`src/rtl/io_ports.sv`:
```
// io_ports: parametrised I/O port bank between the CPU datapath and board I/O.
// Inputs pass through a two-flop synchroniser, raise sticky change flags (with a
// maskable interrupt) once priming after reset completes, and are read by port ID.
// Outputs are registers written by port ID with load/set/clear/toggle modes.
module io_ports #(
  parameter int                DATA_W  = 8,
  parameter int                NUM_IN  = 4,
  parameter int                NUM_OUT = 4,
  parameter int                ID_W    = 2,
  parameter logic [DATA_W-1:0] OUT_RST = '0
) (
  input  logic                        clk,
  input  logic                        rst,
  input  logic [NUM_IN*DATA_W-1:0]    in_data,
  input  logic                        rd_en,
  input  logic [ID_W-1:0]             rd_id,
  output logic [DATA_W-1:0]           rd_data,
  input  logic                        wr_en,
  input  logic [ID_W-1:0]             wr_id,
  input  logic [1:0]                  wr_mode,
  input  logic [DATA_W-1:0]           wr_data,
  output logic [NUM_OUT*DATA_W-1:0]   out_data,
  input  logic [NUM_IN-1:0]           irq_mask,
  output logic [NUM_IN-1:0]           chg_flags,
  output logic                        irq
);

  localparam logic [1:0] PRIMED = 2'd2;

  logic [DATA_W-1:0] sync1_q [NUM_IN];
  logic [DATA_W-1:0] sync1_d [NUM_IN];
  logic [DATA_W-1:0] sync2_q [NUM_IN];
  logic [DATA_W-1:0] sync2_d [NUM_IN];
  logic [NUM_IN-1:0] flag_q;
  logic [NUM_IN-1:0] flag_d;
  logic [1:0]        prime_q;
  logic [1:0]        prime_d;
  logic [DATA_W-1:0] out_q [NUM_OUT];
  logic [DATA_W-1:0] out_d [NUM_OUT];

  // Read-modify-write operator for output registers; purely bitwise.
  function automatic logic [DATA_W-1:0] apply_mode(input logic [DATA_W-1:0] cur,
                                                   input logic [1:0]        mode,
                                                   input logic [DATA_W-1:0] opnd);
    case (mode)
      2'b00:   return opnd;
      2'b01:   return cur | opnd;
      2'b10:   return cur & ~opnd;
      default: return cur ^ opnd;
    endcase
  endfunction

  // Synchroniser next state, priming counter and sticky flag update (set beats clear).
  always_comb begin
    prime_d = prime_q;
    if (prime_q != PRIMED) prime_d = prime_q + 2'd1;
    flag_d = flag_q;
    for (int i = 0; i < NUM_IN; i++) begin
      sync1_d[i] = in_data[i*DATA_W +: DATA_W];
      sync2_d[i] = sync1_q[i];
      if (rd_en && (rd_id == ID_W'(i))) flag_d[i] = 1'b0;
      if ((prime_q == PRIMED) && (sync1_q[i] != sync2_q[i])) flag_d[i] = 1'b1;
    end
  end

  // Input-side state: synchroniser stages, flags and priming counter.
  always_ff @(posedge clk or posedge rst) begin
    if (rst) begin
      for (int i = 0; i < NUM_IN; i++) begin
        sync1_q[i] <= '0;
        sync2_q[i] <= '0;
      end
      flag_q  <= '0;
      prime_q <= '0;
    end else begin
      for (int i = 0; i < NUM_IN; i++) begin
        sync1_q[i] <= sync1_d[i];
        sync2_q[i] <= sync2_d[i];
      end
      flag_q  <= flag_d;
      prime_q <= prime_d;
    end
  end

  // Output register next state; out-of-range IDs match no port and are ignored.
  always_comb begin
    for (int j = 0; j < NUM_OUT; j++) begin
      out_d[j] = out_q[j];
      if (wr_en && (wr_id == ID_W'(j))) out_d[j] = apply_mode(out_q[j], wr_mode, wr_data);
    end
  end

  // Output registers.
  always_ff @(posedge clk or posedge rst) begin
    if (rst) begin
      for (int j = 0; j < NUM_OUT; j++) out_q[j] <= OUT_RST;
    end else begin
      for (int j = 0; j < NUM_OUT; j++) out_q[j] <= out_d[j];
    end
  end

  // Read mux over synchronised inputs; unmatched IDs read as zero.
  always_comb begin
    rd_data = '0;
    for (int i = 0; i < NUM_IN; i++) begin
      if (rd_id == ID_W'(i)) rd_data = sync2_q[i];
    end
  end

  for (genvar j = 0; j < NUM_OUT; j++) begin : g_out
    assign out_data[j*DATA_W +: DATA_W] = out_q[j];
  end

  assign chg_flags = flag_q;
  assign irq       = |(flag_q & irq_mask);

endmodule

```
`config.mk`:
```
export PLATFORM = ihp-sg13g2
export DESIGN_NAME = io_ports
export DESIGN_NICKNAME = d
export VERILOG_FILES = /design/src/rtl/io_ports.sv
export SDC_FILE = /design/constraint.sdc
export NUM_CORES = 1
export LEC_CHECK = 0
export BUFFER_PORTS_ARGS = -buffer_cell sg13g2_buf_2
export CORE_UTILIZATION = 25
export CTS_CLUSTER_DIAMETER = 50
export CTS_CLUSTER_SIZE = 6
export DETAILED_ROUTE_END_ITERATION = 6
export PLACE_DENSITY = 0.41
export SLEW_MARGIN = 15
export SYNTH_ARGS = -nofsm -noshare
export SYNTH_HDL_FRONTEND = slang
export SYNTH_SLANG_ARGS = --single-unit
export TNS_END_PERCENT = 100
```
`constraint.sdc`:
```
create_clock -name clk -period 2.4 [get_ports clk]
set_input_delay 0.48 -clock clk [delete_from_list [all_inputs] [get_ports clk]]
set_output_delay 0.48 -clock clk [all_outputs]
set_load 0.02 [all_outputs]
```
==> results of run 1 <==
[routing by layer]
| metal | vias to the layer above | wire length, um | track usage [%] |
|---|---|---|---|
| Metal5 | - | 0 | 0 |
| Metal4 | 0 | 254 | 0.00926 |
| Metal2 | 1638 | 9720 | 13.1 |
| Metal3 | 53 | 8500 | 8.48 |
| Metal1 | 1765 | - | - |
[sequential cells by signal, indices dropped and copies added (netlist names)]
register	count
chg_flags	4
sync2_q	32
sync1_q	32
prime_q	2
out_data	32
[worst max-delay path, delay by kind of cell]
family   cells  cell delay (ns)
mux          1             0.29
buf+inv      3             0.44
[logic make-up (layout without fill, tap and decap cells)]
family / count (synthesis) / after routing / share of synthesized area [%]
DFF: 102 / 102 / 59.6
buffers and inverters: 52 / 194 / 7.78
AOI/OAI and AO/OA: 93 / 93 / 11.4
xor gates and xnor gates: 33 / 33 / 5.72
muxes: 8 / 8 / 3.64
and+or+nand+nor: 110 / 110 / 11.8
[synth_stat cells, drive strengths merged]
library cell	instances	area, sq um
xnor2	32	464
a221oi	17	247
buf	26	508
inv	26	143
and2	1	10.9
nor4	6	65.3
nand3	12	109
nor2	22	160
nor3	7	63.5
a21o	4	50.8
a21oi	22	200
mux4	8	305
dfrbpq	102	5000
nand2	32	254
a22oi	2	21.7
nor2b	3	30.8
or2	4	36.3
nand4	14	152
and3	1	12.7
xor2	1	14.5
o21ai	48	435
nand2b	3	32.7
nand3b	5	63.5
[worst paths after layout]
check,endpoint,slack (ns),depth (start not counted)
worst max-delay path,rd_data[7],0.71,4
worst min-delay path,sync2_q[19],0.21,0
worst max register to register,chg_flags[2],1.52,4
worst min register to register,sync2_q[19],0.21,0
max in group asynchronous,sync2_q[27],1.31,5
min in group asynchronous,sync1_q[16],0.57,3
[where the power goes]
group / internal (uW) / switching, uW
registers: 2390 / 65.4
logic: 152 / 203
clock network: 1010 / 536
[cell type report]
type	count	area [sq um]
fillers	2192	23200
flip-flops and latches	102	5000
multi-input cells	244	2730
repair buffers	141	1200
clock buffers	17	749
inverters	26	145
clock inverters	10	54.4
[through the flow]
step | area [sq um] | hold WS [ns]
6_report | 9880 | 0.207
5_1_grt | 9880 | 0.167
4_1_cts | 9880 | 0.198
3_5_place_dp | 9070 | 0.205
3_3_place_gp | 9070 | 0.204
2_1_floorplan | 8380 | 0.201
==> metrics list, run 1 <==
- The number of nets handed over by synthesis was 452.
- Including well taps, the total number of placed cells is 513.
* Instance count of the mapped netlist: 398
- Pins over their fanout limit: 1
- At the worst endpoint, the arrival time is 1.21 ns.
- Final cycle utilization of the critical path: 70.6%
* Post-Layout Cell Count: 540
- Subtracting the final worst setup slack from the clock period gives 1.69 ns.
* Average size of a mapped cell: approximately 21 sq um
- At the pin with the least slew margin, the transition time is between 0.3 and 0.4 ns.
* Number of hold buffers added after cts: 0
* Std cell rows: 48
- Hold path startpoint: sync1_q[19]
- Routed WL per cell: 34.2 um
* Via count: 3,456
- Across the run, the number of max-cap violations was 0.
- Wire length of the first global-routing pass: about 27,000 um
* Count of buffers added by post-CTS timing repair for setup: 0
* CP most frequent cell: buf_2
- Core box area: 33,100 sq um
- Tap Cells: 0
* Startpoint types: input port
* Detail-routed via count per cell: 6.40
- Worst-case headroom to the max-slew limit: 87.7%
- Post-route setup slack: ~0.71 ns
- Count of distinct cell types in the synthesized netlist: 31
- Summed over all cells, the static leakage comes to between 1.5 and 2 uW.
* Outcome: finished, violations left
- TritonCTS built the clock tree.
- Setup_tns: 0 ns
- Die Ht: 218 um
- Unrepaired setup endpoints after global routing: false
- Number of violations reported at the end of detailed-routing iteration 0: 166
- For this run, the share of the core covered by cells in the final layout is 29.8%.
- Overall power consumption after layout is estimated at around 4400 uW.
* Ratio of cells with drive above 1 in the final layout: a little under a quarter
* Failing checks: max-fanout violations
- Top fanout value on the critical path: 6
- For this configuration, the core starts out at a cell density of between 20% and 30%.
- Peak supply drop: 4.14 mV
- Antenna Diode Count: 0
* Clock Sink Count: 102
- Overall overflow remaining after global route: 0
- The critical path in this run is classified as input port to primary output.
- The detail route stage leaves a number of antenna-violating nets equal to 0.
- The first TritonRoute pass finished after 4 iterations.
- Final-report setup violation count: 0
- For this design the ratio of total power to cell area is 441 nW/um^2.
- Port buffering added 98 buffers.
- Clock-pin transition on the worst setup and hold timing paths: 0.03 ns
- Sequential element share of the synthesized area: 59.6%
- Number of gates resized after CTS: 0
- Critical Path, Cell by Cell: buf_2, buf_1, mux4_1, buf_2
- Nets: 586
* Hold Crit Class: flop to flop
- Required time at the worst-slack endpoint: ~1.9 ns
* DP Worst Slack: 0.687 ns
* Vias in the first global route: 3,644
- Most common library cell in the layout ignoring fill and taps: dfrbpq_1
- Number of pins exceeding their max-slew limit in the final report: 0
- Clock Skew: 0.0108 ns
- In this run the cell area of the synthesized design comes to 8380 sq um.
* Antenna violations before repair: 0
- After synthesis the netlist holds a flip-flop and latch count of 102.
- Yosys warnings: 1
- Die Area: 47,500 sq um
- Total half-perimeter wirelength after legalization and detailed placement: 14,400 um
* Drt drc: 0
- The startpoint identified for the worst register-to-register timing path is sync2_q[13].
- Global routing consumed, over all layers together, 5.29% of the routing resources.
- Largest net degree at the start of global routing: 17
- Timing would allow up to a little under 600 MHz.
- The H-tree was split into 4 levels.
- Clock root cell: buf_8
- CTS buffer count: 17
- STA classifies the critical path endpoint as a primary output.
- Hold violation total from the final report: 0
* Most used cells in the layout excluding fill and tap cells: dfrbpq_1, buf_2, o21ai_1
- Clock latency on the worst-skew pair: 0.30 ns
- At the end of routability-driven placement, the weighted congestion stood at 0.524.
- X dimension of the die: 218 um
- On the critical path, the stage with the largest delay is an instance of mux4_1.
* # IOs: 99
- Final wirelength: 18,500 um
- Relative to the synthesized area, the layout overhead comes to 17.9%.
- No sink is reached through more buffers than the 2 on the longest clock path.
- Worst setup path startpoint: rd_id[0]
- Critical path's largest stage delay: 0.29 ns
(Power assumes the default switching activity.)
==> run 2: changes to the inputs <==
PLACE_DENSITY = 0.4   (was 0.41)
clock period = 1.6 ns   (was 2.4 ns; I/O delays follow)
==> metrics list, run 2 (synthesis results as in run 1) <==
- The total CTS buffers came to 17 (unchanged).
* TritonRoute pass-1 iters: 4 (unchanged)
- The vias per cell is 6.33 (-1.1%).
* X dimension of the die: 218 um (unchanged)
- Static leakage: 1.51 uW (about the same)
- Design area: 9880 sq um (unchanged)
- Required time at the worst-slack endpoint: 1.28 ns (-0.64 ns)
- Antenna Diode Count: 0 (unchanged)
- Category of the worst setup path capture point: primary output
- Clock Skew: 0.0130 ns (+0.00228 ns)
- The core footprint was 33,100 sq um (unchanged).
- The final count of hold timing violations came to 0 (unchanged).
- The sum of overflow across all layers after global routing was 0 (unchanged).
* Unrepaired setup endpoints after global routing: false
- The normalized max-slew margin is 88.2% (+0.50 points).
* Fmax: 776 MHz
* Worst R2R Setup Slack: 0.70 ns (-0.82 ns)
- Setup_tns: 0 ns (unchanged)
- Most used cells in the layout excluding fill and tap cells: dfrbpq_1, buf_2, o21ai_1
* Net switching power: 1200 uW (+49%)
* Post-route minimum period: 1.29 ns
- The number of levels the H-tree was split into came to 4 (unchanged).
- Drt drc: 0 (unchanged)
* Signed area change from the synthesized netlist to the final layout: 17.9% (unchanged)
* Hold worst-path end: sync1_q[2]
- Pins over their fanout limit: 1 (unchanged)
* Number of pins exceeding their max-slew limit in the final report: 0 (unchanged)
- Metal2 routing resource usage after global routing: 13.6% (+0.50 points)
- Count of buffers added by post-CTS timing repair for setup: 0 (unchanged)
* Smallest hold slack: 0.0982 ns (-0.109 ns)
- Clock root cell: buf_8
- The total placed instance area came to 9070 sq um (unchanged).
- Part of the power in the clock network: 35.3% (-0.2 points)
- The final reports fail on max-fanout violations.
* Final-report setup violation count: 0 (unchanged)
- The peak supply drop is 5.19 mV (+25%).
* Tap Cells: 0 (unchanged)
- Die Area: 47,500 sq um (unchanged)
* Startpoint types: input port
- Effective utilization at floorplan: 25.3% (unchanged)
* Pwr Density: 661 nW/um^2 (+50%)
- Beginning of the worst register-to-register path: sync2_q[13]
- TritonCTS clock tree: built
* Layout filler cell count: 2,188 (-0.18%)
* Global router's overall resource usage: 5.37% (+0.081 points)
- DP Worst Slack: 0.271 ns (-0.416 ns)
- The share of cells above drive strength 1 came to 23.5% (unchanged).
* Gp weighted congestion: 0.505 (-3.5%)
* Clock Sink Count: 102 (unchanged)
* Hold Crit Class: input port to flop
- The worst path uses 80.5% of the clock period.
- Number of gates resized after CTS: 0 (unchanged)
- Total half-perimeter wirelength after legalization and detailed placement: 14,400 um (about the same)
- Most used routing layer in global routing: Metal2
- The internal cell power came to 5330 uW (+50%).
- Outcome: finished, violations left
* Wire length of the first global-routing pass: 28,000 um (+2.3%)
- The slack of the critical path came to 0.312 ns (-0.394 ns).
- The port buffer count was 98 (unchanged).
- The Metal3 layer usage reported by global route was 8.32% (-0.16 points).
* Transition at the pin with the smallest max-transition slack: 0.295 ns (-0.0124 ns)
- Max-cap violations: 0 (unchanged)
* Antenna violations before repair: 0 (unchanged)
- Routed WL per cell: 34.2 um (about the same)
- Critical setup path kind: input port to primary output
- Number of hold buffers added after cts: 0 (unchanged)
- The via count of the first global-routing pass came to 3,709 (+1.8%).
* Net switching fraction of the power: 18.3% (-0.13 points)
- The iteration-0 DRC count of the detailed router is 131 (-21%).
* Nets: 586 (unchanged)
- GRT Metal4 Usage: 0.0833% (+0.074 points)
* Combinational Power Share: 8.2% (about the same)
- Depth of the worst register-to-register path: 4 (unchanged)
- Most common library cell in the layout ignoring fill and taps: dfrbpq_1
- The overall power of the completed layout is 6530 uW (+50%).
- Final wirelength: 18,500 um (about the same)
- Buffer levels on the longest clock path: 2 (unchanged)
* # IOs: 99 (unchanged)
- The cell depth of the worst min-delay path is 1 (+1).
- The total via count in the routed design was 3,417 (-1.1%).
* Antenna Violating Nets Remaining: 0 (unchanged)
- The largest net degree at the start of global routing was 17 (unchanged).
- Die Ht: 218 um (unchanged)
- The insertion delay to the later sink of the worst-skew pair is 0.31 ns (about the same).
* Top fanout value on the critical path: 8 (+2)
- Hold path startpoint: in_data[26]
* Endpoint of the worst-slack reg-to-reg timing path: chg_flags[2]
- The clock input transition at the sequential cells of the worst setup and hold paths is 0.03 ns (about the same).
- The part of the power in registers is 56.4% (about the same).
* Arrival time of data at the critical path endpoint: 0.97 ns (-0.24 ns)
- The count of standard-cell rows came to 48 (unchanged).
==> run 2: cell counts in the layout (fill, tap and decap cells not counted) <==
No cell type changed its count.
==> run 2: stage by stage <==
stage / util, % / std cells
after floorplan: - / 398
after global placement: 27.4 / 513
after detailed placement: 27.4 / 513
after CTS: 29.8 / 540
after global routing: 29.8 / 540
final: 29.8 / 540
==> run 2: critical path, cell delays in order <==
cell    delay, ns
buf_2        0.14
buf_1        0.15
mux4_1       0.25
buf_2        0.11
==> run 2: layout make-up <==
type	instances	area [sq um]	area share (%)
clock inverter	10	54.4	0.551
clock buffer	17	749	7.59
sequential	102	5000	50.6
multi-input combinational	244	2730	27.6
inverter	26	145	1.47
timing repair buffer	141	1200	12.2
==> run 2: worst max path at each step <==
stage | end | start | cells after the start
after detailed placement | out_data[9] | wr_id[1] | 6
after global routing | rd_data[0] | rd_id[1] | 4
final | rd_data[0] | rd_id[1] | 4
after global placement | rd_data[0] | rd_id[1] | 4
after floorplan | chg_flags[0] | rst | 1
after CTS | rd_data[0] | rd_id[1] | 4
==> run 2: metal layers <==
layer / vias to the layer above / wire length (um)
Metal5: - / 0
Metal4: 0 / 318
Metal3: 47 / 8140
Metal2: 1597 / 9990
Metal1: 1773 / -
==> run 2: power groups by stage <==
stage	Clock (uW)	Combinational, uW	Sequential [uW]
2_1_floorplan	0	287	3750
3_3_place_gp	0	546	3710
3_5_place_dp	0	551	3710
5_1_grt	2470	598	3700
4_1_cts	2380	554	3690
6_report	2310	538	3690
==> run 3: changes to the inputs <==
clock period = 1.3 ns   (was 1.6 ns; I/O delays follow)
==> metrics list, run 3 (synthesis results as in run 1) <==
- The run finished, with violations left.
* Failing checks: max-fanout violations
- Peak supply drop: 6.87 mV (+32%)
- The final count of hold timing violations came to 0 (unchanged).
* Part of the power in the clock network: 35.1% (-0.2 points)
* Final-report setup violation count: 0 (unchanged)
- Routed length on Metal4: 194 um (-39%)
* Vias in the first global route: 3,711 (+0.054%)
- Gp weighted congestion: 0.517 (+2.3%)
- The final max-slew violation count was 0 (unchanged).
- Worst R2R Setup Slack: 0.41 ns (-0.29 ns)
- Sequential share of power: 56.1% (-0.3 points)
- The floorplan die width was 218 um (unchanged).
- The number of buffers on the longest clock path was 2 (unchanged).
- The min-delay analysis places its worst path in the category input port to flop.
- The net switching power of the design was 1480 uW (+24%).
* Layout filler cell count: 2,183 (-0.23%)
* Transition at the pin with the smallest max-transition slack: 0.244 ns (-0.0509 ns)
- Largest net degree at the start of global routing: 17 (unchanged)
- The sum of overflow across all layers after global routing was 0 (unchanged).
- The number of max-fanout violations in the final report is 1 (unchanged).
- The port buffer count is 98 (unchanged).
- Routed wire length on Metal3: 8340 um (+2.4%)
- Post-route minimum period: roughly 1.1 ns
- The number of post-CTS setup repair buffers came to 0 (unchanged).
- Most common library cell in the layout ignoring fill and taps: buf_2
- The total wire length is 18,600 um (+0.70%).
- The total half-perimeter wirelength after legalization and detailed placement is 14,300 um (-0.48%).
- The insertion delay to the later sink of the worst-skew pair was 0.30 ns (about the same).
* Beginning of the worst register-to-register path: sync2_q[13]
- The total DRC errors in the routed layout came to 0 (unchanged).
- The vias per cell is 6.16 (-2.6%).
- The minimum hold slack is 0.0492 ns (-0.0490 ns).
- The data required time at the worst endpoint came to 1.04 ns (-0.24 ns).
* Endpoint of the worst-slack reg-to-reg timing path: chg_flags[2]
* Depth of the worst register-to-register path: 4 (unchanged)
- TritonRoute pass-1 iters: 4 (unchanged)
- The total CTS buffers is 17 (unchanged).
* Unrepaired setup endpoints after global routing: false
- The power per unit of standard cell area came to 792 nW/um^2 (+20%).
- H-tree depth: 4 (unchanged)
- Top fanout value on the critical path: 6 (-2)
- Signed area change from the synthesized netlist to the final layout: 21.7%
- The area of the multi-input gates was 2730 sq um (unchanged).
- Derived from the worst setup path, the maximum achievable clock frequency is around 900 MHz.
* Net switching fraction of the power: 18.3% (+0.028 points)
- The initial antenna violation count is 0 (unchanged).
- Routed WL per cell: 33.4 um (-2.4%)
- Final cycle utilization of the critical path: 87.7%
- The global-route wire length before repair came to 27,900 um (-0.26%).
* CP most frequent cell: buf_2
- Slowest stage cell on the critical path: mux4_1
- The global routing usage summed across all routing layers came to 5.34% (-0.030 points).
- Max-cap violations: 0 (unchanged)
- STA classifies the critical path startpoint as an input port.
- The normalized max-slew margin came to 90.3% (+2.0 points).
- TritonCTS clock tree: built
* Clock-pin transition on the worst setup and hold timing paths: 0.03 ns (about the same)
- Critical path's largest stage delay: 0.23 ns (-0.02 ns)
- The area occupied by registers is 5000 sq um (unchanged).
- Std cell rows: 48 (unchanged)
- Fin util: 30.8% (+0.95 points)
* Clock Sink Count: 102 (unchanged)
- Effective utilization at floorplan: 25.3% (unchanged)
- The library cells used most frequently in the layout, excluding fill and tap cells, are buf_2, dfrbpq_1, o21ai_1.
* Metal2 wire length: 10,000 um (+0.55%)
- Tap Cells: 0 (unchanged)
- Static leakage: 1.49 uW (-0.98%)
* Critical Path, Cell by Cell: buf_2, buf_4, mux4_1, buf_2
- The number of routed nets with antenna violations is 0 (unchanged).
* Setup_tns: 0 ns (unchanged)
- Die Ht: 218 um (unchanged)
- The combinational power share is 8.7% (+0.5 points).
- Antenna Diode Count: 0 (unchanged)
- Critical setup path kind: input port to primary output
- The share of cells above drive strength 1 came to 24.4% (+0.90 points).
* Die Area: 47,500 sq um (unchanged)
* Clock root cell: buf_8
- Number of gates resized after CTS: 0 (unchanged)
* Internal: 6590 uW (+24%)
- The core footprint was 33,100 sq um (unchanged).
- Post-Layout Cell Count: 557 (+3.1%)
- The number of cells after detailed placement was 517 (+0.78%).
- # IOs: 99 (unchanged)
- Category of the worst setup path capture point: primary output
- Tracing the worst setup path back leads to its startpoint at rd_id[0].
* Overall power of the completed layout: 8080 uW (+24%)
* Nets: 603 (+2.9%)
- The clock skew is 0.00774 ns (-0.00531 ns).
- The critical path ends at rd_data[4].
- Number of violations reported at the end of detailed-routing iteration 0: 188 (+44%)
* Number of hold buffers added after cts: 0 (unchanged)
- The worst endpoint data arrival time is 0.88 ns (-0.09 ns).
- The total via count in the routed design came to 3,432 (+0.44%).
## run 3: cell count changes in the layout (fill, tap and decap cells not counted), sizes merged
cell | before | now
buf | 158 | 162
dlygate4sd3 | 0 | 13
## run 3: metrics by stage
stage	area (sq um)	setup slack, ns
5_1_grt	10200	0.133
3_3_place_gp	9180	0.105
4_1_cts	9980	0.154
6_report	10200	0.160
3_5_place_dp	9180	0.0900
2_1_floorplan	8380	0.311
## run 3: final cells by class
type	instances	area share (%)
clock buffer	17	7.35
clock inverter	10	0.534
timing repair buffer	158	14.9
sequential	102	49.0
inverter	26	1.46
multi-input combinational	244	26.8
## run 3: power groups by stage
stage / combinational, uW / clock, uW / sequential [uW]
after global routing: 777 / 3030 / 4560
after global placement: 684 / 0 / 4570
after detailed placement: 693 / 0 / 4570
after floorplan: 353 / 0 / 4610
after CTS: 696 / 2910 / 4540
final: 704 / 2840 / 4540
## run 3: worst min-delay path by stage
stage	start	end	slack (ns)	cells past startpoint
2_1_floorplan	sync1_q[0]	sync2_q[0]	0.20	0
3_3_place_gp	sync1_q[5]	sync2_q[5]	0.21	0
3_5_place_dp	sync1_q[13]	sync2_q[13]	0.20	0
4_1_cts	in_data[22]	sync1_q[14]	0.005	1
5_1_grt	in_data[24]	sync1_q[0]	0.0007	1
6_report	in_data[27]	sync1_q[3]	0.05	1
## run 3: per-layer routing
metal,up-vias,share of wire (%),track usage [%]
Metal5,-,0,0
Metal4,0,1.0,0.0185
Metal3,34,45,8.45
Metal2,1595,54,13.4
Metal1,1803,-,-
## run 3: critical path, delay by kind of cell
family	cells	cell delay, ns
multiplexers	1	0.23
buffers and inverters	3	0.38
